The PDK used here is ASAP7 with modified .lib files: the timing, capacitance and power values were changed, while the .lef, .gds and wire RC files are unchanged. All results below are for the modified .lib, and differ from what the original PDK gives.

### src/rtl/z80_bus_pkg.sv
// Shared types and constants for the Z80 memory-cycle sequencer.
// Operation and T-state encodings plus the refresh-counter increment helper.
package z80_bus_pkg;

    localparam int ADDR_W_DEF = 16;
    localparam int DATA_W_DEF = 8;
    localparam logic [7:0] R_MASK = 8'h7F;

    typedef enum logic [1:0] {
        OP_FETCH = 2'b00,
        OP_READ  = 2'b01,
        OP_WRITE = 2'b10,
        OP_NONE  = 2'b11
    } bus_op_t;

    typedef enum logic [2:0] {
        IDLE = 3'd0,
        T1   = 3'd1,
        T2   = 3'd2,
        TW   = 3'd3,
        T3   = 3'd4,
        T4   = 3'd5
    } tstate_t;

    function automatic logic op_valid(input logic [1:0] op);
        return op != OP_NONE;
    endfunction

    // Only the low seven bits count; bit 7 is preserved across the wrap.
    function automatic logic [7:0] r_incr(input logic [7:0] r);
        return (r & ~R_MASK) | ((r + 8'd1) & R_MASK);
    endfunction

endpackage

### src/rtl/z80_refresh_ctr.sv
// Z80 R register: 7-bit wrapping refresh counter with a parallel load.
// A load always takes priority over an increment requested in the same cycle.
module z80_refresh_ctr
    import z80_bus_pkg::*;
(
    input  logic       clk,
    input  logic       rst,
    input  logic       inc,
    input  logic       load,
    input  logic [7:0] load_val,
    output logic [7:0] r
);

    always_ff @(posedge clk or posedge rst) begin
        if (rst) begin
            r <= 8'h00;
        end else if (load) begin
            r <= load_val;
        end else if (inc) begin
            r <= r_incr(r);
        end
    end

endmodule

### src/rtl/z80_bus_ctrl.sv
// Z80 memory-cycle sequencer: turns single-cycle core requests into T-state
// accurate bus strobes, captures read data and owns the refresh counter.
module z80_bus_ctrl
    import z80_bus_pkg::*;
#(
    parameter int ADDR_W     = ADDR_W_DEF,
    parameter int DATA_W     = DATA_W_DEF,
    parameter int REFRESH_EN = 1
) (
    input  logic              clk,
    input  logic              rst,
    input  logic              req_valid,
    output logic              req_ready,
    input  logic [1:0]        req_op,
    input  logic [ADDR_W-1:0] req_addr,
    input  logic [DATA_W-1:0] req_wdata,
    output logic              rsp_valid,
    output logic [DATA_W-1:0] rsp_rdata,
    input  logic [7:0]        i_reg,
    input  logic              r_load,
    input  logic [7:0]        r_load_val,
    output logic [7:0]        r_reg,
    input  logic              WAIT_L,
    output logic              MREQ_L,
    output logic              RD_L,
    output logic              WR_L,
    output logic              M1_L,
    output logic              RFSH_L,
    output logic [ADDR_W-1:0] addr_bus,
    output logic [DATA_W-1:0] data_out,
    input  logic [DATA_W-1:0] data_in
);

    tstate_t           state_reg, state_next;
    bus_op_t           op_reg;
    logic [ADDR_W-1:0] addr_reg;
    logic [DATA_W-1:0] wdata_reg;

    bus_op_t           cur_op;
    logic [ADDR_W-1:0] cur_addr;
    logic [DATA_W-1:0] cur_wdata;
    logic              accept;
    logic              refresh_fetch;
    logic              capture;
    logic              r_inc;

    logic              mreq_next, rd_next, wr_next, m1_next, rfsh_next, rsp_next;
    logic [ADDR_W-1:0] addr_next;
    logic [DATA_W-1:0] dout_next;

    assign refresh_fetch = (op_reg == OP_FETCH) && (REFRESH_EN != 0);

    always_comb begin
        req_ready = 1'b0;
        case (state_reg)
            IDLE:    req_ready = 1'b1;
            T3:      req_ready = !refresh_fetch;
            T4:      req_ready = 1'b1;
            default: req_ready = 1'b0;
        endcase
    end

    // Invalid ops complete the handshake but never start a bus cycle.
    assign accept = req_valid && req_ready && op_valid(req_op);

    always_comb begin
        state_next = state_reg;
        case (state_reg)
            IDLE:    state_next = accept ? T1 : IDLE;
            T1:      state_next = T2;
            T2, TW:  state_next = WAIT_L ? T3 : TW;
            T3:      state_next = refresh_fetch ? T4 : (accept ? T1 : IDLE);
            T4:      state_next = accept ? T1 : IDLE;
            default: state_next = IDLE;
        endcase
    end

    always_comb begin
        cur_op    = accept ? bus_op_t'(req_op) : op_reg;
        cur_addr  = accept ? req_addr : addr_reg;
        cur_wdata = accept ? req_wdata : wdata_reg;
    end

    // Bus pins are computed for the state being entered, then registered.
    always_comb begin
        mreq_next = 1'b1;
        rd_next   = 1'b1;
        wr_next   = 1'b1;
        m1_next   = 1'b1;
        rfsh_next = 1'b1;
        rsp_next  = 1'b0;
        addr_next = addr_bus;
        dout_next = data_out;
        case (state_next)
            T1: begin
                addr_next = cur_addr;
                mreq_next = 1'b0;
                rd_next   = (cur_op == OP_WRITE);
                m1_next   = (cur_op != OP_FETCH);
                if (cur_op == OP_WRITE) begin
                    dout_next = cur_wdata;
                end
            end
            T2, TW: begin
                addr_next = cur_addr;
                mreq_next = 1'b0;
                rd_next   = (cur_op == OP_WRITE);
                wr_next   = (cur_op != OP_WRITE);
                m1_next   = (cur_op != OP_FETCH);
            end
            T3: begin
                rsp_next = 1'b1;
                if (refresh_fetch) begin
                    addr_next = ADDR_W'({i_reg, r_reg});
                    mreq_next = 1'b0;
                    rfsh_next = 1'b0;
                end
            end
            T4: begin
                rfsh_next = 1'b0;
            end
            default: ;
        endcase
    end

    assign capture = ((state_reg == T2) || (state_reg == TW)) && WAIT_L && (op_reg != OP_WRITE);
    assign r_inc   = (state_reg == T4);

    always_ff @(posedge clk or posedge rst) begin
        if (rst) begin
            state_reg <= IDLE;
            op_reg    <= OP_FETCH;
            addr_reg  <= '0;
            wdata_reg <= '0;
            MREQ_L    <= 1'b1;
            RD_L      <= 1'b1;
            WR_L      <= 1'b1;
            M1_L      <= 1'b1;
            RFSH_L    <= 1'b1;
            addr_bus  <= '0;
            data_out  <= '0;
            rsp_valid <= 1'b0;
            rsp_rdata <= '0;
        end else begin
            state_reg <= state_next;
            if (accept) begin
                op_reg    <= bus_op_t'(req_op);
                addr_reg  <= req_addr;
                wdata_reg <= req_wdata;
            end
            MREQ_L    <= mreq_next;
            RD_L      <= rd_next;
            WR_L      <= wr_next;
            M1_L      <= m1_next;
            RFSH_L    <= rfsh_next;
            addr_bus  <= addr_next;
            data_out  <= dout_next;
            rsp_valid <= rsp_next;
            if (capture) begin
                rsp_rdata <= data_in;
            end
        end
    end

    z80_refresh_ctr u_refresh (
        .clk      (clk),
        .rst      (rst),
        .inc      (r_inc),
        .load     (r_load),
        .load_val (r_load_val),
        .r        (r_reg)
    );

endmodule
### config.mk
export PLATFORM = asap7
export DESIGN_NAME = z80_bus_ctrl
export DESIGN_NICKNAME = d
export VERILOG_FILES = /design/src/rtl/z80_bus_pkg.sv /design/src/rtl/z80_refresh_ctr.sv /design/src/rtl/z80_bus_ctrl.sv
export SDC_FILE = /design/constraint.sdc
export NUM_CORES = 1
export LEC_CHECK = 0
export BC_NLDM_LIB_FILES = /design/modified/asap7sc7p5t_AO_RVT_FF_nldm_211120.lib /design/modified/asap7sc7p5t_INVBUF_RVT_FF_nldm_220122.lib /design/modified/asap7sc7p5t_OA_RVT_FF_nldm_211120.lib /design/modified/asap7sc7p5t_SIMPLE_RVT_FF_nldm_211120.lib /design/modified/asap7sc7p5t_SEQ_RVT_FF_nldm_220123.lib
export BUFFER_PORTS_ARGS = -buffer_cell BUFx2_ASAP7_75t_R
export CORE_ASPECT_RATIO = 0.9
export CORE_MARGIN = 1.2
export CORE_UTILIZATION = 58
export CORNER = BC
export DETAILED_ROUTE_END_ITERATION = 8
export PLACE_DENSITY = 0.95
export SYNTH_ARGS = -nofsm -noshare
export SYNTH_HDL_FRONTEND = slang
export SYNTH_SLANG_ARGS = --single-unit
### constraint.sdc
# times in ps, capacitances in fF
create_clock -name clk -period 510 [get_ports clk]
set_input_delay 25.5 -clock clk [delete_from_list [all_inputs] [get_ports clk]]
set_output_delay 25.5 -clock clk [all_outputs]
set_load 2 [all_outputs]
### asap7_excerpts/config.mk
# From asap7/config.mk (excerpt)
# The design's config.mk overrides what is set with ?=.
export DONT_USE_CELLS          = *x1p*_ASAP7* *xp*_ASAP7*
export DONT_USE_CELLS          += SDF* ICG*
export MIN_ROUTING_LAYER       ?= M2
export MIN_CLK_ROUTING_LAYER   ?= M4
export MAX_ROUTING_LAYER       ?= M7
### asap7_excerpts/tech.lef
# From asap7/lef/asap7_tech_1x_201209.lef (excerpt)
LAYER M2
  TYPE ROUTING ;
  DIRECTION HORIZONTAL ;
  WIDTH 0.018 ;
  PITCH 0.045 0.036 ;
END M2
LAYER M3
  TYPE ROUTING ;
  DIRECTION VERTICAL ;
  PITCH 0.036 ;
  WIDTH 0.018 ;
END M3
LAYER M4
  TYPE ROUTING ;
  DIRECTION HORIZONTAL ;
  PITCH 0.048 ;
  WIDTH 0.024 ;
END M4
LAYER M5
  TYPE ROUTING ;
  DIRECTION VERTICAL ;
  PITCH 0.048 ;
  WIDTH 0.024 ;
END M5
LAYER M6
  TYPE ROUTING ;
  DIRECTION HORIZONTAL ;
  PITCH 0.064 ;
  WIDTH 0.032 ;
END M6
LAYER M7
  TYPE ROUTING ;
  DIRECTION VERTICAL ;
  PITCH 0.064 ;
  WIDTH 0.032 ;
  TYPE ROUTING ;
  DIRECTION VERTICAL ;
END M7
# From asap7/lef/asap7sc7p5t_28_R_1x_220121a.lef (excerpt)
SITE asap7sc7p5t
  CLASS CORE ;
  SIZE 0.054 BY 0.270 ;
END asap7sc7p5t
### asap7_excerpts/setRC.tcl
# From asap7/setRC.tcl (excerpt)
# kohm/um and fF/um, for estimates until the routed wires are extracted.
set_layer_rc -layer M2 -resistance 4.62311E-02 -capacitance 1.84542E-01
set_layer_rc -layer M3 -resistance 3.63251E-02 -capacitance 1.53955E-01
set_layer_rc -layer M4 -resistance 2.03083E-02 -capacitance 1.89434E-01
set_layer_rc -layer M5 -resistance 1.93005E-02 -capacitance 1.71593E-01
set_layer_rc -layer M6 -resistance 1.18619E-02 -capacitance 1.76146E-01
set_layer_rc -layer M7 -resistance 1.25311E-02 -capacitance 1.47030E-01
set_wire_rc -signal -resistance 3.23151E-02 -capacitance 1.73323E-01
set_wire_rc -clock -resistance 5.13971E-02 -capacitance 1.44549E-01
### asap7_excerpts/modified/cells.lib
/* modified .lib (not the original values) */
/* Excerpt of the modified library that the flow read. It holds, for a selection of cell families,
   the type with the most instances after synthesis of the first run. Some cells of the worst setup
   path after layout of the first run are included. Some of that path's arcs have their delay table,
   with only the index points near the path's slews and loads. The other tables are samples, cut to
   their first index points. All files have the units and conditions of the first. Other cells,
   attributes and tables are omitted. */
/* /design/modified/asap7sc7p5t_AO_RVT_FF_nldm_211120.lib (modified) */
library (asap7sc7p5t_AO_RVT_FF_nldm_211120) {
  delay_model : table_lookup;
  capacitive_load_unit (1,ff);
  leakage_power_unit : "1pW";
  time_unit : "1ps";
  voltage_unit : "1V";
  nom_voltage : 0.77;
  lu_table_template (delay_template_7x7_x1) {
    variable_1 : input_net_transition;
    variable_2 : total_output_net_capacitance;
  }
  power_lut_template (power_template_7x7_x1) {
    variable_1 : input_transition_time;
    variable_2 : total_output_net_capacitance;
  }
  cell (AO21x1_ASAP7_75t_R) {
    area : 0.08748;
    leakage_power () {
      value : 123.023;
    }
    pin (Y) {
      direction : output;
      function : "(A1 * A2) + (B)";
      timing () {
        related_pin : "A1";
        timing_sense : positive_unate;
        timing_type : combinational;
        cell_rise (delay_template_7x7_x1) {
          index_1 ("5, 10");
          index_2 ("0.72, 1.44");
          values ( \
            "14.6435, 17.345", \
            "15.6862, 18.392" \
          );
        }
      }
      internal_power () {
        related_pin : "B";
        when : "(!A1 * !A2)";
        rise_power (power_template_7x7_x1) {
          index_1 ("5, 10");
          index_2 ("0.72, 1.44");
          values ( \
            "0.0871941, 0.0912961", \
            "0.0830074, 0.0863828" \
          );
        }
      }
    }
    pin (A1) {
      direction : input;
      capacitance : 0.682009;
    }
    pin (A2) {
      direction : input;
      capacitance : 0.69759;
    }
    pin (B) {
      direction : input;
      capacitance : 0.697909;
    }
  }
}
/* /design/modified/asap7sc7p5t_INVBUF_RVT_FF_nldm_220122.lib (modified) */
library (asap7sc7p5t_INVBUF_RVT_FF_nldm_211120) {
  lu_table_template (delay_template_7x7_x1) {
    variable_1 : input_net_transition;
    variable_2 : total_output_net_capacitance;
  }
  cell (BUFx2_ASAP7_75t_R) {
    area : 0.0729;
    leakage_power () {
      value : 106.984;
    }
    pin (Y) {
      direction : output;
      function : "A";
      timing () {
        related_pin : "A";
        timing_sense : positive_unate;
        timing_type : combinational;
        cell_rise (delay_template_7x7_x1) {
          index_1 ("40, 80");
          index_2 ("1.44, 2.88, 5.76");
          values ( \
            "32.2674, 35.9352, 42.3006", \
            "39.686, 43.5573, 50.0715" \
          );
        }
      }
    }
    pin (A) {
      direction : input;
      capacitance : 0.623205;
    }
  }
  cell (INVx1_ASAP7_75t_R) {
    area : 0.04374;
    leakage_power () {
      value : 38.4871;
    }
    pin (Y) {
      direction : output;
      function : "!A";
      timing () {
        related_pin : "A";
        timing_sense : negative_unate;
        timing_type : combinational;
        cell_fall (delay_template_7x7_x1) {
          index_1 ("20, 40, 80");
          index_2 ("1.44, 2.88, 5.76, 11.52");
          values ( \
            "15.8499, 22.3999, 33.1488, 53.7192", \
            "20.3061, 29.1631, 42.5098, 63.8148", \
            "25.779, 37.4728, 55.578, 82.7346" \
          );
        }
      }
    }
    pin (A) {
      direction : input;
      capacitance : 0.594833;
    }
  }
}
/* /design/modified/asap7sc7p5t_OA_RVT_FF_nldm_211120.lib (modified) */
library (asap7sc7p5t_OA_RVT_FF_nldm_211120) {
  lu_table_template (delay_template_7x7_x1) {
    variable_1 : input_net_transition;
    variable_2 : total_output_net_capacitance;
  }
  power_lut_template (power_template_7x7_x1) {
    variable_1 : input_transition_time;
    variable_2 : total_output_net_capacitance;
  }
  cell (OA21x2_ASAP7_75t_R) {
    area : 0.10206;
    leakage_power () {
      value : 140.888;
    }
    pin (Y) {
      direction : output;
      function : "(A1 * B) + (A2 * B)";
      timing () {
        related_pin : "A1";
        timing_sense : positive_unate;
        timing_type : combinational;
        cell_rise (delay_template_7x7_x1) {
          index_1 ("5, 10, 20");
          index_2 ("1.44, 2.88, 5.76");
          values ( \
            "14.0443, 16.3166, 20.209", \
            "15.3566, 17.6295, 21.5188", \
            "17.8726, 20.1221, 24.0035" \
          );
        }
      }
      internal_power () {
        related_pin : "B";
        when : "(!A1 * A2)";
        rise_power (power_template_7x7_x1) {
          index_1 ("5, 10");
          index_2 ("1.44, 2.88, 5.76");
          values ( \
            "0.190146, 0.198946, 0.208751", \
            "0.184979, 0.193195, 0.203522" \
          );
        }
      }
    }
    pin (A1) {
      direction : input;
      capacitance : 0.525603;
    }
    pin (A2) {
      direction : input;
      capacitance : 0.551216;
    }
    pin (B) {
      direction : input;
      capacitance : 0.540873;
    }
  }
}
/* /design/modified/asap7sc7p5t_SIMPLE_RVT_FF_nldm_211120.lib (modified) */
library (asap7sc7p5t_SIMPLE_RVT_FF_nldm_250407) {
  lu_table_template (delay_template_7x7) {
    variable_1 : input_net_transition;
    variable_2 : total_output_net_capacitance;
  }
  cell (AND2x2_ASAP7_75t_R) {
    area : 0.08748;
    cell_leakage_power : 176.382;
    leakage_power () {
      value : 176.382;
    }
    pin (Y) {
      direction : output;
      function : "(A * B)";
    }
    pin (A) {
      direction : input;
      capacitance : 0.531595;
    }
    pin (B) {
      direction : input;
      capacitance : 0.54239;
    }
  }
  cell (AND3x1_ASAP7_75t_R) {
    area : 0.08748;
    pin (Y) {
      direction : output;
      function : "(A * B * C)";
      timing () {
        related_pin : "B";
        timing_sense : positive_unate;
        timing_type : combinational;
        cell_rise (delay_template_7x7) {
          index_1 ("20, 40");
          index_2 ("11.52, 23.04, 46.08");
          values ( \
            "41.9393, 67.3088, 117.951", \
            "44.5393, 69.9202, 120.567" \
          );
        }
      }
    }
    pin (A) {
      direction : input;
      capacitance : 0.614123;
    }
    pin (B) {
      direction : input;
      capacitance : 0.5757;
    }
    pin (C) {
      direction : input;
      capacitance : 0.606692;
    }
  }
  cell (NAND2x1_ASAP7_75t_R) {
    area : 0.08748;
    cell_leakage_power : 72.2926;
    leakage_power () {
      value : 72.2926;
    }
    pin (Y) {
      direction : output;
      function : "(!A) + (!B)";
      timing () {
        related_pin : "B";
        timing_sense : negative_unate;
        timing_type : combinational;
        cell_rise (delay_template_7x7) {
          index_1 ("40, 80, 160");
          index_2 ("2.88, 5.76, 11.52");
          values ( \
            "19.835, 27.7413, 41.11", \
            "26.6953, 37.1608, 53.1299", \
            "36.7095, 50.4828, 71.5818" \
          );
        }
      }
    }
    pin (A) {
      direction : input;
      capacitance : 0.906343;
    }
    pin (B) {
      direction : input;
      capacitance : 0.907662;
    }
  }
  cell (NOR2x1_ASAP7_75t_R) {
    area : 0.08748;
    cell_leakage_power : 64.6808;
    leakage_power () {
      value : 64.6808;
    }
    pin (Y) {
      direction : output;
      function : "(!A * !B)";
      timing () {
        related_pin : "A";
        timing_sense : negative_unate;
        timing_type : combinational;
        cell_rise (delay_template_7x7) {
          index_1 ("5, 10");
          index_2 ("0.72, 1.44");
          values ( \
            "6.0407, 7.72253", \
            "7.12574, 8.86125" \
          );
        }
      }
    }
    pin (A) {
      direction : input;
      capacitance : 1.20928;
    }
    pin (B) {
      direction : input;
      capacitance : 1.22565;
    }
  }
  cell (OR4x1_ASAP7_75t_R) {
    area : 0.10206;
    cell_leakage_power : 115.41;
    leakage_power () {
      value : 115.41;
    }
    pin (Y) {
      direction : output;
      function : "(A) + (B) + (C) + (D)";
      timing () {
        related_pin : "A";
        timing_sense : positive_unate;
        timing_type : combinational;
        cell_rise (delay_template_7x7) {
          index_1 ("5, 10, 20");
          index_2 ("0.72, 1.44");
          values ( \
            "10.5726, 12.7555", \
            "12.0832, 14.2688", \
            "14.1655, 16.3947" \
          );
        }
      }
    }
    pin (A) {
      direction : input;
      capacitance : 0.7489;
    }
    pin (B) {
      direction : input;
      capacitance : 0.699555;
    }
    pin (C) {
      direction : input;
      capacitance : 0.698061;
    }
    pin (D) {
      direction : input;
      capacitance : 0.718705;
    }
  }
  cell (TIEHIx1_ASAP7_75t_R) {
    area : 0.04374;
    cell_leakage_power : 1.07241;
    leakage_power () {
      value : 1.07241;
    }
    pin (H) {
      direction : output;
      function : "1";
    }
  }
  cell (XNOR2x2_ASAP7_75t_R) {
    area : 0.16038;
    cell_leakage_power : 319.536;
    leakage_power () {
      value : 319.536;
    }
    pin (Y) {
      direction : output;
      function : "(A * B) + (!A * !B)";
      timing () {
        related_pin : "A";
        timing_sense : non_unate;
        timing_type : combinational;
        cell_rise (delay_template_7x7) {
          index_1 ("5, 10, 20");
          index_2 ("1.44, 2.88, 5.76");
          values ( \
            "20.3206, 22.5426, 26.532", \
            "21.4529, 23.6802, 27.6656", \
            "23.4346, 25.6591, 29.6548" \
          );
        }
      }
    }
    pin (A) {
      direction : input;
      capacitance : 1.09306;
    }
    pin (B) {
      direction : input;
      capacitance : 1.02448;
    }
  }
}
/* /design/modified/asap7sc7p5t_SEQ_RVT_FF_nldm_220123.lib (modified) */
library (asap7sc7p5t_SEQ_RVT_FF_nldm_220123) {
  lu_table_template (delay_template_7x7) {
    variable_1 : input_net_transition;
    variable_2 : total_output_net_capacitance;
  }
  power_lut_template (passive_power_template_7x1) {
    variable_1 : input_transition_time;
  }
  cell (DFFASRHQNx1_ASAP7_75t_R) {
    area : 0.37908;
    leakage_power () {
      value : 263.126;
    }
    pin (QN) {
      direction : output;
      function : "IQN";
      timing () {
        related_pin : "CLK";
        timing_sense : non_unate;
        timing_type : rising_edge;
        cell_rise (delay_template_7x7) {
          index_1 ("20, 40");
          index_2 ("2.88, 5.76");
          values ( \
            "44.9816, 53.5959", \
            "48.4778, 57.0915" \
          );
        }
      }
    }
    pin (CLK) {
      direction : input;
      capacitance : 0.442774;
      internal_power () {
        when : "(!D * !RESETN * !SETN * !QN)";
        rise_power (passive_power_template_7x1) {
          index_1 ("5, 10");
          values ( \
            "0.257565, 0.253838" \
          );
        }
      }
    }
    pin (D) {
      direction : input;
      capacitance : 0.548618;
    }
    pin (RESETN) {
      direction : input;
      capacitance : 0.70656;
    }
    pin (SETN) {
      direction : input;
      capacitance : 1.02472;
    }
    ff (IQN,IQNN) {
      clear : "!SETN";
      clocked_on : "CLK";
      next_state : "!D";
      preset : "!RESETN";
    }
  }
}
# results with the modified .lib
After elaboration in Yosys (flattened, before gate mapping)
Index checks and enable logic that the tools add are counted.
- bits in read-only memories: 0
- memories: 0
- bits in writable memories: 0
- register bits after elaboration: 75
- bits of input ports: 55
- latch bits: 0
- output and inout port bits: 47
- order comparisons: 0
- multipliers: 0
- shifts and indexed selects: 0
- bitwise gates (word level): 1
- equal/unequal tests: 15
- add/sub/neg operators: 1
- multiplexer cells: 19
- div/mod/pow operators: 0
- reductions and logical operators: 17
- operators with widths (kind ; number):
    16-bit two-way mux ; 2
    16-bit one-hot mux with 2 select lines ; 1
    8-bit two-way mux ; 3
    3-bit by 2-bit == test with 1-bit output (second input constant) ; 4
    3-bit == test (second input constant) ; 4
    3-bit one-hot mux with 4 select lines ; 1
    2-bit != test (second input constant) ; 4
    8-bit by 7-bit OR with 8-bit output ; 1
    7-bit by 1-bit adder with 7-bit output (second input constant) ; 1
    3-bit by 1-bit == test with 1-bit output (second input constant) ; 2
    1-bit two-way mux ; 6
    3-bit two-way mux ; 2
    1-bit one-hot mux with 2 select lines ; 3
    2-bit nonzero test ; 3
    2-bit OR reduction ; 3
    1-bit logical AND ; 4
    2-bit AND reduction ; 2
    3-bit logical NOT ; 1
    3-bit OR reduction ; 1
    2-bit == test (second input constant) ; 1
    2-bit logical NOT ; 1
    2-bit two-way mux ; 1
    1-bit logical NOT ; 1
    1-bit logical OR ; 1

Depth between registers and ports, before layout
Gate-level depths: netlist of the first run.
- depth after elaboration: 12
- mapped depth: 8

Hierarchy
Synthesis of the first run repeated with hierarchy kept, for this count alone.
- cells, all modules: 322
- area total of the unflattened synthesis: 47.166 um^2
- by module, submodules not included (module ; area an instance (um^2) ; cells an instance ; times used):
    z80_bus_ctrl ; 40.605 ; 273 ; 1
    z80_refresh_ctr ; 6.561 ; 49 ; 1

Worst setup path before layout of the first run
Ideal clock, no wire load.
- path type: reg2reg
- start point: reg state_reg[1]
- end point: reg addr_bus[8]
- cell stages (with the launch flop): 8
- library setup time: 5.4 ps
- path slack: 292.4 ps
- data arrival time: 212.2 ps
- path through: DFFASRHQNx1 -> INVx4 -> AO211x2 -> BUFx12f -> BUFx12f -> NOR2x1 -> AO221x1 -> AO32x1
- word-level cells in the longest chain between the ends: 12
- ends and longest elaborated chain (item ; RTL line ; text):
    from (decl) ; z80_bus_ctrl.sv:34 ; tstate_t state_reg, state_next;
    from (signal assigned) ; z80_bus_ctrl.sv:145 ; state_reg <= state_next;
    3-bit == test / 3-bit logical NOT (equally long branches) ; z80_bus_ctrl.sv:55, z80_bus_ctrl.sv:68 ;
    2-bit OR reduction (no source line) ; -- ;
    1-bit one-hot mux with 2 select lines ; z80_bus_ctrl.sv:55 ; case (state_reg)
    1-bit logical AND (2 in a row) ; z80_bus_ctrl.sv:64 ; assign accept = req_valid && req_ready && op_valid(req_op);
    1-bit two-way mux ; z80_bus_ctrl.sv:69, z80_bus_ctrl.sv:72, z80_bus_ctrl.sv:73 ;
    3-bit two-way mux ; z80_bus_ctrl.sv:72 ; T3: state_next = refresh_fetch ? T4 : (accept ? T1 : IDLE);
    3-bit one-hot mux with 4 select lines ; z80_bus_ctrl.sv:68 ; case (state_reg)
    3-bit by 1-bit == test with 1-bit output / 3-bit by 2-bit == test with 1-bit output (equally long branches) ; z80_bus_ctrl.sv:94 ; case (state_next)
    3-bit OR reduction (no source line) ; -- ;
    2-bit nonzero test (no source line) ; -- ;
    2-bit AND reduction (no source line) ; -- ;
    to (signal assigned) ; z80_bus_ctrl.sv:156 ; addr_bus <= addr_next;
    to (decl) ; z80_bus_ctrl.sv:29 ; output logic [ADDR_W-1:0] addr_bus,
Parallel ways exist; a longest one is shown, timed or not.
A chain may end at the register's enable or synchronous reset.

Worst setup path after layout of the first run
- start point: reg state_reg[0]
- end point: out req_ready
- word-level cells in the longest chain between the ends: 3
- ends and longest elaborated chain (item ; RTL line ; text):
    3-bit == test / 3-bit logical NOT (equally long branches) ; z80_bus_ctrl.sv:55 ;
    2-bit OR reduction (no source line) ; -- ;
    1-bit one-hot mux with 2 select lines * ; z80_bus_ctrl.sv:55 ;
    to (decl) ; z80_bus_ctrl.sv:13 ; output logic req_ready,
Mark *: on every way between the ends. The rest lies on a longest branch, timed or not.

Use of the excerpt's cells after synthesis of the first run
- instances and area (cell type ; number ; total area (um^2)):
    DFFASRHQNx1 ; 67 ; 25.398
    INVx1 ; 63 ; 2.756
    AO21x1 ; 34 ; 2.974
    OA21x2 ; 28 ; 2.858
    AND2x2 ; 18 ; 1.575
    AND3x1 ; 17 ; 1.487
    NOR2x1 ; 17 ; 1.487
    NAND2x1 ; 15 ; 1.312
    BUFx2 ; 10 ; 0.729
    XNOR2x2 ; 4 ; 0.642
    OR4x1 ; 3 ; 0.306
    TIEHIx1 ; 1 ; 0.044
    types not in the excerpt (18) ; 73 ; 9.448
    total ; 350 ; 51.015

Cell delays on the worst setup path of the routed design of the first run
Loads are pin plus wire capacitance. Wire resistance can move a delay away from a plain table lookup.
- path type: reg2out
- launch clock arrival: 76.6 ps
- arcs (cell type ; pins ; edge in and out ; input wire delay (ps) ; input transition (ps) ; fanout ; output load (fF) ; cell delay (ps) ; arrival at the output (ps)):
    DFFASRHQNx1 ; CLK -> QN ; rise -> rise ; 0.0 ; 36.7 ; 7 ; 5.69 ; 55.9 ; 132.4
    INVx1 ; A -> Y ; rise -> fall ; 0.8 ; 39.6 ; 4 ; 3.48 ; 31.7 ; 165.0
    NAND2x1 ; B -> Y ; fall -> rise ; 0.3 ; 41.1 ; 3 ; 3.57 ; 21.8 ; 187.1
    AND3x1 ; B -> Y ; rise -> rise ; 0.2 ; 31.2 ; 18 ; 13.30 ; 46.2 ; 233.6
    BUFx2 ; A -> Y ; rise -> rise ; 1.4 ; 73.0 ; 1 ; 2.47 ; 41.0 ; 275.9
- data arrival time: 276.4 ps
- data required time: 484.5 ps
- path slack: 208.1 ps

# results with the modified .lib
==> results of run 1 <==
## power by group through the flow
stage | Sequential, mW | Combinational, mW | Clock, mW
floorplan | 0.306 | 0.441 | 0
global placement | 0.315 | 0.489 | 0
detailed placement | 0.317 | 0.501 | 0
CTS | 0.312 | 0.517 | 0.0980
global route | 0.321 | 0.556 | 0.108
finish | 0.317 | 0.536 | 0.102
## metal layers
metal | wire (um) | vias to the layer above | part of all wire [%] | global-route usage [%]
M2 | 395 | 2402 | 27 | 26.5
M5 | 117 | 3 | 8.1 | 5.89
M6 | 1 | 0 | 0.069 | 0
M3 | 710 | 605 | 49 | 26.6
M7 | 0 | - | 0 | 0
M1 | - | 1649 | - | -
M4 | 227 | 128 | 16 | 4.21
## metrics by stage
stage          total power [mW]  util (%)  std cells  cell area (um^2)
2_1_floorplan             0.747         -        416              53.9
3_3_place_gp              0.803      71.8        561              61.0
3_5_place_dp              0.818      71.8        561              61.0
4_1_cts                   0.928      82.7        685              70.2
5_1_grt                   0.984      82.9        687              70.4
6_report                  0.955      82.9        687              70.4
## synth_stat cells (all sizes together)
library cell / instances
AOI22: 8
OA21: 28
AO32: 9
AO21: 34
AO211: 1
OAI21: 5
DFFASRHQN: 67
AND3: 17
NAND2: 15
XNOR2: 4
OR2: 3
OA33: 1
INV: 67
OR5: 2
OA211: 9
AO221: 16
NOR2: 17
OR4: 3
BUF: 21
AND2: 18
AO31: 1
OR3: 3
TIEHI: 1
## worst max path at each step
stage,to,slack [ps],cells after the start
after floorplan,M1_L,241,1
after global routing,req_ready,202,4
final,req_ready,208,4
after CTS,req_ready,221,4
after detailed placement,addr_bus[15],237,5
after global placement,addr_bus[9],244,5
## cells by family (layout without fill, tap and decap cells)
| family | after synthesis | in the layout |
|---|---|---|
| flip-flops | 67 | 67 |
| XOR/XNOR | 4 | 4 |
| AND/OR/NAND/NOR | 78 | 78 |
| AO/OA/AOI/OAI | 112 | 112 |
| buffers and inverters | 88 | 295 |
| other | 1 | 67 |
## worst reg2reg max path, stage delays in order (launching register included)
cell	delay [ps]
DFFASRHQNx1	59
INVx4	26
AND3x1	41
OAI21x1	42
NAND2x1	68
AO32x1	46
## what timing repair did
action | 4_1_cts | 5_1_grt
endpoints found under the hold margin | 61 | 2
setup endpoints to repair | 0 | 0
setup buffers | 0 | 0
hold buffers | 108 | 2
## cell type report
cell class                      count  area, um^2
Sequential cell                    67        25.4
Multi-Input combinational cell    194        20.2
Timing Repair Buffer              212        15.5
Fill cell                         298        14.6
Inverter                           67        3.11
Tie cell                           67        2.93
Tap cell                           64        1.87
Clock buffer                       12        1.12
Clock inverter                      4       0.262
## cells in the final DEF (no fill, tap or decap), types with 3 or more instances in the layout
cell and n:
OR2x2 3, DFFASRHQNx1 67, NOR2x1 17, NAND2x1 15, XNOR2x2 4, OAI21x1 5
TIEHIx1 67, OA211x2 9, OR4x1 3, INVx3 3, INVx1 63, OA21x2 28
BUFx2 220, AO21x1 34, AOI22x1 8, AND2x2 18, AND3x1 17, AO221x1 16
AO32x1 9
==> metrics.csv, run 1 <==
stage;metric;value;unit
logic_synthesis;ranking of synthesized cells by area;DFFASRHQNx1 50%, AO21x1 5.8%, OA21x2 5.6%;
pwr;P per Cell Area;13600;nW/um^2
setup_path;CP cell instances;INVx1 -> NAND2x1 -> AND3x1 -> BUFx2;
clock_network;Root Buffer;BUFx2;
logic_synthesis;flops & latches, synth;67;
logic_synthesis;area fraction of the dominant cell type after synthesis;49.8;%
logic_synthesis;complex-gate fraction of the synthesized area;24.7;%
final_layout;share of cells above drive strength 1;47.8;%
grt;largest net degree at the start of global routing;51;
logic_synthesis;Post-Syn Area;51.0;um^2
timing;Final Max Slew Viols;0;
placement;buffers added on ports;101;
clock_network;clock buffer depth;2;
clock_network;TritonCTS Buffers;9;
timing;Final WS setup;208;ps
pwr;Clock Power Share;10.7;%
setup_path;Worst R2R Setup Slack;215;ps
hold_path;WHS Path Cells;4;
setup_path;r2r startpoint;state_reg[1];
logic_synthesis;Synth Area per Inst;0.146;um^2
setup_path;CP max FO;18;
placement;Final Wtd Congestion;0.546;
timing;fmax;3310;MHz
pwr;VDD IR max;4.97;mV
timing;final setup fails;0;
logic_synthesis;Yosys cell types;30;
setup_path;reg2reg path depth;5;
floorplanning;die area;139;um^2
clock_network;Clock Latency Late Sink;77;ps
logic_synthesis;post-synthesis sequential area ratio;49.8;%
final_layout;# diodes;0;
placement;Post-DP HPWL;820;um
clock_network;CTS tree;built;
setup_path;Crit path largest cell delay;56;ps
clock_network;H-tree depth;3;
logic_synthesis;post-synth top area cell;DFFASRHQNx1;
floorplanning;Die Wd;12.3;um
final_layout;area growth from synthesis to final layout;37.9;%
timing;Setup TNS;0;ps
drt;DRT antenna net count;0;
drt;Vias per Instance;6.97;
timing;final setup skew;5.37;ps
grt;first-pass GRT wire length;2.25;mm
setup_path;CP arrival;276;ps
clock_network;clock sinks;67;
timing;Final min period;302;ps
setup_path;startpoint class of the critical path;flop;
logic_synthesis;warnings from Yosys;1;
grt;GRT overflow;0;
drt;routed length per instance;2.11;um
setup_path;Worst setup EP type;output port;
floorplanning;IO Pins;102;
drt;vias post-DR;4787;
pwr;switching power;452;uW
timing;worst slew margin relative to its limit;26.2;%
hold_path;Hold Path End;rsp_rdata[1];
clock_network;Reg clk slew, reported paths;38;ps
drt;DR iter-0 viols;190;
timing;Final period util;59.2;%
pwr;Leakage;44.6;nW
timing;Worst-Margin Slew;236;ps
outcome;status;complete, no violations;
placement;DP Worst Slack;237;ps
floorplanning;Starting Density;60.1;%
hold_path;HP Start;data_in[1];
logic_synthesis;post-synthesis xor/xnor area fraction;1.26;%
grt;All-Layer GR Usage;12.9;%
pwr;register share of total power;33.2;%
floorplanning;Die Ht;11.3;um
hold_path;Worst Hold Class;in2reg;
drt;1st-pass router iterations;4;
drt;DRC Markers;0;
logic_synthesis;Adder-Cell Fraction of Synth Area;0;%
floorplanning;FP Rows;32;
timing;RSZ-0062 raised after global routing;no;
setup_path;required time of the critical path;485;ps
pwr;sw frac;47.4;%
setup_path;Reg-to-Reg End;addr_bus[11];
setup_path;CP max stage cell;DFFASRHQNx1;
grt;vias in the first global route;4502;
pwr;combinational power share;56.1;%
logic_synthesis;Simple-Gate Fraction of Synth Area;13.6;%
setup_path;worst path buffer plus inverter count;2;
logic_synthesis;post-synthesis instance total;350;
timing;Hold Fails Final Rpt;0;
clock_network;post_cts resized;0;
drt;wirelength, routed;1.45;mm
timing;worst-case hold slack;5.09;ps
setup_path;Setup CP Type;reg2out;
setup_path;critical path startpoint;state_reg[0];
logic_synthesis;largest family of logic cells by synthesized area;compound AO/OA/AOI/OAI gates;
pwr;cell internal pwr;502;uW
floorplanning;core area;84.9;um^2
final_layout;post-layout net count;673;
setup_path;critical path's top delay family;buffers and inverters;
flow_run;Max Cap Viol;0;
Power figures use the tool's default switching activity.
==> inputs of run 2 (changes only) <==
--- a/config.mk
+++ b/config.mk
@@ -9,10 +9,10 @@
 export BUFFER_PORTS_ARGS = -buffer_cell BUFx2_ASAP7_75t_R
 export CORE_ASPECT_RATIO = 0.9
 export CORE_MARGIN = 1.2
-export CORE_UTILIZATION = 58
+export CORE_UTILIZATION = 49
 export CORNER = BC
 export DETAILED_ROUTE_END_ITERATION = 8
-export PLACE_DENSITY = 0.95
+export PLACE_DENSITY = 0.86
 export SYNTH_ARGS = -nofsm -noshare
 export SYNTH_HDL_FRONTEND = slang
 export SYNTH_SLANG_ARGS = --single-unit
==> constraint.sdc (replaced) <==
# times in ps, capacitances in fF
create_clock -name clk -period 250 [get_ports clk]
set_input_delay 12.5 -clock clk [delete_from_list [all_inputs] [get_ports clk]]
set_output_delay 12.5 -clock clk [all_outputs]
set_load 2 [all_outputs]
# results with the modified .lib
==> run 2 against run 1 <==
  * Clock power increased by 140%
  * Cell area increased by 6.4%
  * Flip-flop and latch count unchanged
  * First-iteration DRC count decreased by 45%
  * Register-to-register slack got worse by 200 ps
  * Critical endpoint is now addr_reg[12]
==> metrics.csv, run 2 (synthesis results as in run 1) <==
stage;metric;value;unit;change
outcome;status;complete, no violations;;
clock_network;TritonCTS Buffers;9;;unchanged
placement;Post-DP HPWL;844;um;+2.8%
setup_path;r2r startpoint;state_reg[1];;
hold_path;HP Start;req_addr[7];;
timing;RSZ-0062 raised after global routing;no;;
clock_network;Root Buffer;BUFx4;;
timing;Hold Fails Final Rpt;0;;unchanged
floorplanning;die area;159;um^2;+15%
pwr;Leakage;48.8;nW;+9.4%
pwr;VDD IR max;9.37;mV;+89%
grt;vias in the first global route;4342;;-3.6%
timing;fmax;4180;MHz;
placement;Post-Place Cells;575;;+2.5%
grt;All-Layer GR Usage;9.65;%;-3.2 points
placement;buffers added on ports;101;;unchanged
pwr;total power;2.06;mW;+120%
grt;largest net degree at the start of global routing;35;;-31%
drt;Top Layer Used;M5;;
floorplanning;Die Ht;12.1;um;+6.9%
timing;final setup skew;3.78;ps;-1.59 ps
timing;Final period util;95.6;%;
clock_network;Clock Latency Late Sink;74;ps;-2 ps
timing;final setup fails;0;;unchanged
final_layout;filler instances;440;;+48%
timing;Final Max Slew Viols;0;;unchanged
drt;DRT antenna net count;0;;unchanged
drt;routed length per instance;1.81;um;-14%
final_layout;Final Core Density;74.1;%;-8.8 points
drt;Vias per Instance;6.29;;-9.7%
setup_path;startpoint class of the critical path;flop;;
floorplanning;Starting Density;50.5;%;-9.6 points
timing;Setup TNS;0;ps;unchanged
final_layout;post-layout net count;721;;+7.1%
grt;GRT overflow;0;;unchanged
final_layout;Non-Filler Instances;741;;+7.9%
timing;worst slew margin relative to its limit;63.1;%;+37 points
setup_path;required time of the critical path;312;ps;-173 ps
floorplanning;core area;101;um^2;+19%
placement;DP Worst Slack;23.9;ps;-213 ps
drt;Routed M4 length;154;um;-32%
drt;M3 WL;690;um;-2.8%
clock_network;Reg clk slew, reported paths;24;ps;-14 ps
drt;1st-pass router iterations;4;;unchanged
drt;DRC Markers;0;;unchanged
timing;Final min period;239;ps;
placement;Final Wtd Congestion;0.556;;+1.9%
floorplanning;Die Wd;13.2;um;+7.1%
setup_path;CP arrival;301;ps;+24 ps
flow_run;Max Cap Viol;0;;unchanged
timing;worst-case hold slack;2.74;ps;-2.35 ps
final_layout;commonest non-fill, non-tap cell in the layout;BUFx2;;
setup_path;Worst setup EP type;flop;;
drt;DR iter-0 viols;105;;-45%
timing;Worst-Margin Slew;118;ps;-118 ps
pwr;P per Cell Area;27500;nW/um^2;+100%
clock_network;clock sinks;67;;unchanged
final_layout;area growth from synthesis to final layout;46.7;%;
drt;wirelength, routed;1.34;mm;-7.6%
final_layout;share of cells above drive strength 1;52.0;%;+4.2 points
hold_path;Worst Hold Class;in2reg;;
setup_path;Setup CP Type;reg2reg;;
setup_path;critical path startpoint;state_reg[1];;
clock_network;H-tree depth;3;;unchanged
grt;first-pass GRT wire length;2.03;mm;-9.8%
floorplanning;FP Rows;35;;+9.4%
final_layout;Final Instance Area;74.8;um^2;+6.4%
setup_path;CP max FO;34;;+16
timing;Final WS setup;11.0;ps;-197 ps
clock_network;CTS tree;built;;
final_layout;most frequent cells in the layout;248 x BUFx2, 67 x DFFASRHQNx1, 67 x TIEHIx1;;
drt;DRT M2 WL;422;um;+6.8%
final_layout;# diodes;0;;unchanged
clock_network;clock buffer depth;2;;unchanged
floorplanning;IO Pins;102;;unchanged
placement;dpl cell area;61.9;um^2;+1.5%
drt;vias post-DR;4662;;-2.6%
run 2: cell count changes in the layout (fill, tap and decap cells not counted):
cell | previous run | this run
BUFx4 | 0 | 9
INVx1 | 63 | 61
BUFx8 | 1 | 3
AND3x4 | 0 | 1
AND3x1 | 17 | 16
BUFx4f | 0 | 1
BUFx3 | 1 | 10
INVx2 | 2 | 3
BUFx2 | 220 | 248
run 2: power breakdown:
| part | total, mW | leakage (nW) | internal (mW) | switching (mW) |
|---|---|---|---|---|
| Sequential | 0.636 | 11.0 | 0.515 | 0.120 |
| Combinational | 1.18 | 36.1 | 0.507 | 0.671 |
| Clock | 0.241 | 1.74 | 0.102 | 0.139 |
| Total | 2.06 | 48.8 | 1.12 | 0.931 |
run 2: worst paths after layout:
| path | cells after the start | to | slack, ps |
|---|---|---|---|
| max | 6 | addr_reg[12] | 11 |
| min | 4 | addr_reg[7] | 3 |
| max reg2reg | 6 | addr_reg[12] | 11 |
| min reg2reg | 1 | op_reg[1] | 36 |
| max in group asynchronous | 5 | data_out[0] | 146 |
| min in group asynchronous | 4 | rsp_valid | 13 |
run 2: per-layer routing:
layer / up-vias / GRT usage, %
M1: 1745 / -
M2: 2396 / 20.6
M3: 436 / 19.8
M4: 85 / 2.10
M5: 0 / 4.79
M6: 0 / 0
M7: - / 0
run 2: final cells by class:
cell class,count,area (um^2),area share (%)
clock buffers,13,1.59,2.12
clock inverters,3,0.219,0.292
inverters,67,3.12,4.17
multi-input cells,194,20.3,27.2
flip-flops and latches,67,25.4,33.9
well taps,70,2.04,2.73
tie cells,67,2.93,3.92
repair buffers,260,19.2,25.7
run 2: critical path, stage by stage (launching register included):
cell and delay (ps):
DFFASRHQNx1 57, INVx4 22, OR3x1 29, OR3x2 60, NAND2x1 16, OA21x2 16
BUFx2 20
run 2: what timing repair did:
item,4_1_cts,5_1_grt
setup buffers,1,1
setup endpoints to repair,1,1
endpoints found under the hold margin,84,41
cloned,0,0
gates resized for setup,2,3
hold buffers,120,28
==> inputs of run 3 (changes only) <==
--- a/config.mk
+++ b/config.mk
@@ -5,6 +5,7 @@
 export SDC_FILE = /design/constraint.sdc
 export NUM_CORES = 1
 export LEC_CHECK = 0
+export ABC_AREA = 1
 export BC_NLDM_LIB_FILES = /design/modified/asap7sc7p5t_AO_RVT_FF_nldm_211120.lib /design/modified/asap7sc7p5t_INVBUF_RVT_FF_nldm_220122.lib /design/modified/asap7sc7p5t_OA_RVT_FF_nldm_211120.lib /design/modified/asap7sc7p5t_SIMPLE_RVT_FF_nldm_211120.lib /design/modified/asap7sc7p5t_SEQ_RVT_FF_nldm_220123.lib
 export BUFFER_PORTS_ARGS = -buffer_cell BUFx2_ASAP7_75t_R
 export CORE_ASPECT_RATIO = 0.9
# results with the modified .lib
==> run 3 against run 2 <==
  * The flow now finishes with violations (hold timing)
  * Synthesized cell count grew 0.29%
  * Clock skew grew 0.64 ps
  * First-iteration DRC count shrank 10%
  * Sequential power shrank 6.8%
  * Non-clock buffer count grew 11
  * Combinational power grew 3%
  * Register-to-register slack is essentially flat
  * Cell area grew 3.2%
  * Flip-flop and latch count is the same
  * Clock power shrank 4%
  * Critical path type is now reg2out
  * Critical endpoint is now req_ready
==> metrics.csv, run 3 <==
stage;metric;value;unit;change
outcome;status;complete, but fails checks;;
outcome;failing checks;hold timing;;
drt;1st-pass router iterations;4;;unchanged
pwr;switching power;1.00;mW;+7.5%
clock_network;Reg clk slew, reported paths;25;ps;about the same
floorplanning;core area;102;um^2;+1.0%
logic_synthesis;area fraction of the dominant cell type after synthesis;48.8;%;-0.98 points
pwr;Leakage;47.3;nW;-3.0%
timing;Setup TNS;0;ps;unchanged
grt;vias in the first global route;4201;;-3.2%
timing;Final period util;95.3;%;-0.32 points
logic_synthesis;warnings from Yosys;1;;unchanged
pwr;combinational power share;59.6;%;+2.3 points
setup_path;CP arrival;226;ps;-75 ps
setup_path;Worst setup EP type;output port;;
final_layout;post-layout net count;741;;+2.8%
floorplanning;Starting Density;51.0;%;+0.50 points
final_layout;area taken by multi-input logic gates;21.6;um^2;+6.3%
drt;wirelength, routed;1.27;mm;-5.2%
drt;Routed M4 length;115;um;-25%
clock_network;TritonCTS Buffers;9;;unchanged
pwr;sw frac;49.0;%;+3.7 points
timing;Final Max Slew Viols;0;;unchanged
logic_synthesis;Adder-Cell Fraction of Synth Area;0;%;unchanged
logic_synthesis;asr flop ratio synth;100;%;unchanged
timing;final setup fails;0;;unchanged
timing;Worst-Margin Slew;141;ps;+22.9 ps
floorplanning;FP Rows;35;;unchanged
timing;Hold Fails Final Rpt;1;;+1
grt;grt M3 use;19.8;%;+0.058 points
timing;final setup skew;4.42;ps;+0.635 ps
logic_synthesis;Yosys cell types;26;;-13%
final_layout;share of cells above drive strength 1;47.0;%;-5.1 points
timing;worst-case hold slack;-0.442;ps;-3.19 ps
setup_path;CP max FO;5;;-85%
grt;Most Used Layer, Global Route;M3;;
floorplanning;Die Ht;12.2;um;+0.79%
drt;DRC Markers;0;;unchanged
logic_synthesis;post-synthesis xor/xnor area fraction;0.616;%;-0.64 points
logic_synthesis;most frequent cell after synthesis;DFFASRHQNx1;;
grt;GRT overflow;0;;unchanged
grt;largest net degree at the start of global routing;28;;-20%
placement;Post-Place Cells;583;;+1.4%
final_layout;commonest non-fill, non-tap cell in the layout;BUFx2;;
clock_network;Clock Latency Late Sink;74;ps;about the same
logic_synthesis;largest family of logic cells by synthesized area;simple AND/OR/NAND/NOR gates;;
pwr;P per Cell Area;26400;nW/um^2;-3.8%
grt;All-Layer GR Usage;9.48;%;-0.17 points
pwr;Clock Power Share;11.4;%;-0.3 points
final_layout;area growth from synthesis to final layout;48.4;%;
logic_synthesis;Post-Syn Area;52.0;um^2;+2.0%
final_layout;filler instances;464;;+5.5%
drt;vias post-DR;4441;;-4.7%
clock_network;clock buffer depth;2;;unchanged
pwr;total power;2.04;mW;-0.69%
logic_synthesis;post-synthesis sequential area ratio;48.8;%;-0.98 points
logic_synthesis;ys flop type;DFFASRHQNx1;;
setup_path;startpoint class of the critical path;flop;;
placement;Final Wtd Congestion;0.623;;+12%
pwr;register share of total power;29.1;%;-1.8 points
setup_path;Setup CP Type;reg2out;;
timing;fmax;4200;MHz;+0.33%
clock_network;H-tree depth;3;;unchanged
pwr;VDD IR max;12.3;mV;+31%
final_layout;most frequent cells in the layout;259 x BUFx2, 67 x DFFASRHQNx1, 67 x TIEHIx1;;
clock_network;CTS tree;built;;
placement;buffers added on ports;101;;unchanged
logic_synthesis;post-synth top area cell;DFFASRHQNx1;;
floorplanning;Die Wd;13.3;um;+0.81%
pwr;cell internal pwr;1.04;mW;-7.4%
drt;DRT antenna net count;0;;unchanged
timing;RSZ-0062 raised after global routing;no;;
timing;worst slew margin relative to its limit;56.0;%;-7.1 points
final_layout;Non-Filler Instances;760;;+2.6%
setup_path;required time of the critical path;238;ps;-74 ps
clock_network;clock sinks;67;;unchanged
logic_synthesis;post-synthesis instance total;351;;+0.29%
logic_synthesis;complex-gate fraction of the synthesized area;17.5;%;-7.2 points
floorplanning;die area;161;um^2;+1.6%
grt;M4 GRT Util;2.20;%;+0.098 points
logic_synthesis;ranking of synthesized cells by area;DFFASRHQNx1 49%, OAI21x1 11%, NAND2x1 10%;;
drt;DR iter-0 viols;94;;-10%
final_layout;# diodes;0;;unchanged
grt;M2 Use GR;19.7;%;-0.87 points
floorplanning;IO Pins;102;;unchanged
flow_run;Max Cap Viol;0;;unchanged
logic_synthesis;Simple-Gate Fraction of Synth Area;23.4;%;+9.8 points
logic_synthesis;Synth Area per Inst;0.148;um^2;+1.7%
hold_path;Worst Hold Class;in2async;;
drt;Vias per Instance;5.84;;-7.1%
logic_synthesis;flops & latches, synth;67;;unchanged
drt;DRT M2 WL;416;um;-1.4%
logic_synthesis;Synth top cells by count;67 x DFFASRHQNx1, 66 x INVx1, 60 x NAND2x1;;
placement;Post-DP HPWL;809;um;-4.2%
drt;routed length per instance;1.67;um;-7.6%
drt;M3 WL;657;um;-4.8%
grt;first-pass GRT wire length;2.00;mm;-1.3%
final_layout;register area;25.4;um^2;unchanged
timing;Final min period;238;ps;-0.790 ps
clock_network;Root Buffer;BUFx4;;
## run 3: layout make-up
type	count	area share (%)
flip-flops and latches	67	32.9
multi-input cells	201	28.0
repair buffers	271	26.3
inverters	69	4.25
tie cells	67	3.79
well taps	70	2.64
clock buffers	12	1.87
clock inverters	3	0.340
## run 3: worst paths after layout
| path | startpoint | endpoint | slack [ps] | cells past startpoint |
|---|---|---|---|---|
| max | state_reg[2] | req_ready | 12 | 5 |
| min | rst | data_out[1] | -0.4 | 3 |
| max reg2reg | state_reg[2] | addr_bus[1] | 12 | 8 |
| min reg2reg | addr_reg[6] | addr_reg[6] | 33 | 1 |
| max in group asynchronous | rst | addr_bus[12] | 158 | 4 |
| min in group clk | WAIT_L | rsp_valid | 6 | 4 |
## run 3: layer usage
layer | share of wire [%] | up-vias
M4 | 9.0 | 87
M3 | 52 | 303
M7 | 0 | -
M5 | 6.5 | 0
M1 | - | 1685
M6 | 0 | 0
M2 | 33 | 2366
## run 3: cells by family (layout without fill, tap and decap cells)
logic type,count (synthesis),after routing
and+or+nand+nor,118,118
buffers and inverters,82,355
AOI/OAI and AO/OA,81,81
DFF,67,67
xor gates and xnor gates,2,2
other,1,67
## run 3: power by group through the flow
stage / logic (mW) / clock network [mW] / registers [mW]
5_1_grt: 1.29 / 0.246 / 0.602
6_report: 1.22 / 0.232 / 0.593
3_5_place_dp: 1.03 / 0 / 0.602
3_3_place_gp: 1.02 / 0 / 0.598
4_1_cts: 1.18 / 0.233 / 0.592
2_1_floorplan: 0.882 / 0 / 0.593
## run 3: critical path, stage by stage, from the launching register on
cell and delay [ps]:
DFFASRHQNx1 50, BUFx6f 29, OAI21x1 11, NAND2x2 11
BUFx12f 25, BUFx2 26
## run 3: per-stage QoR
stage               hold slack, ps  cell area (um^2)  utilization [%]  worst slack [ps]
detailed placement            32.1              63.3             62.0              25.9
floorplan                     14.2              54.9                -              17.9
CTS                          -39.4              74.5             73.0             0.305
global placement              31.8              63.3             62.0              31.8
global route                  1.38              77.2             75.7              4.89
finish                      -0.442              77.2             75.7              11.8
## run 3: repair_timing
| item | 4_1_cts | 5_1_grt |
|---|---|---|
| hold buffers | 123 | 34 |
| gates resized for setup | 3 | 1 |
| endpoints found under the setup margin | 1 | 3 |
| endpoints found under the hold margin | 88 | 46 |
| gates cloned | 0 | 1 |
| setup buffers | 3 | 2 |
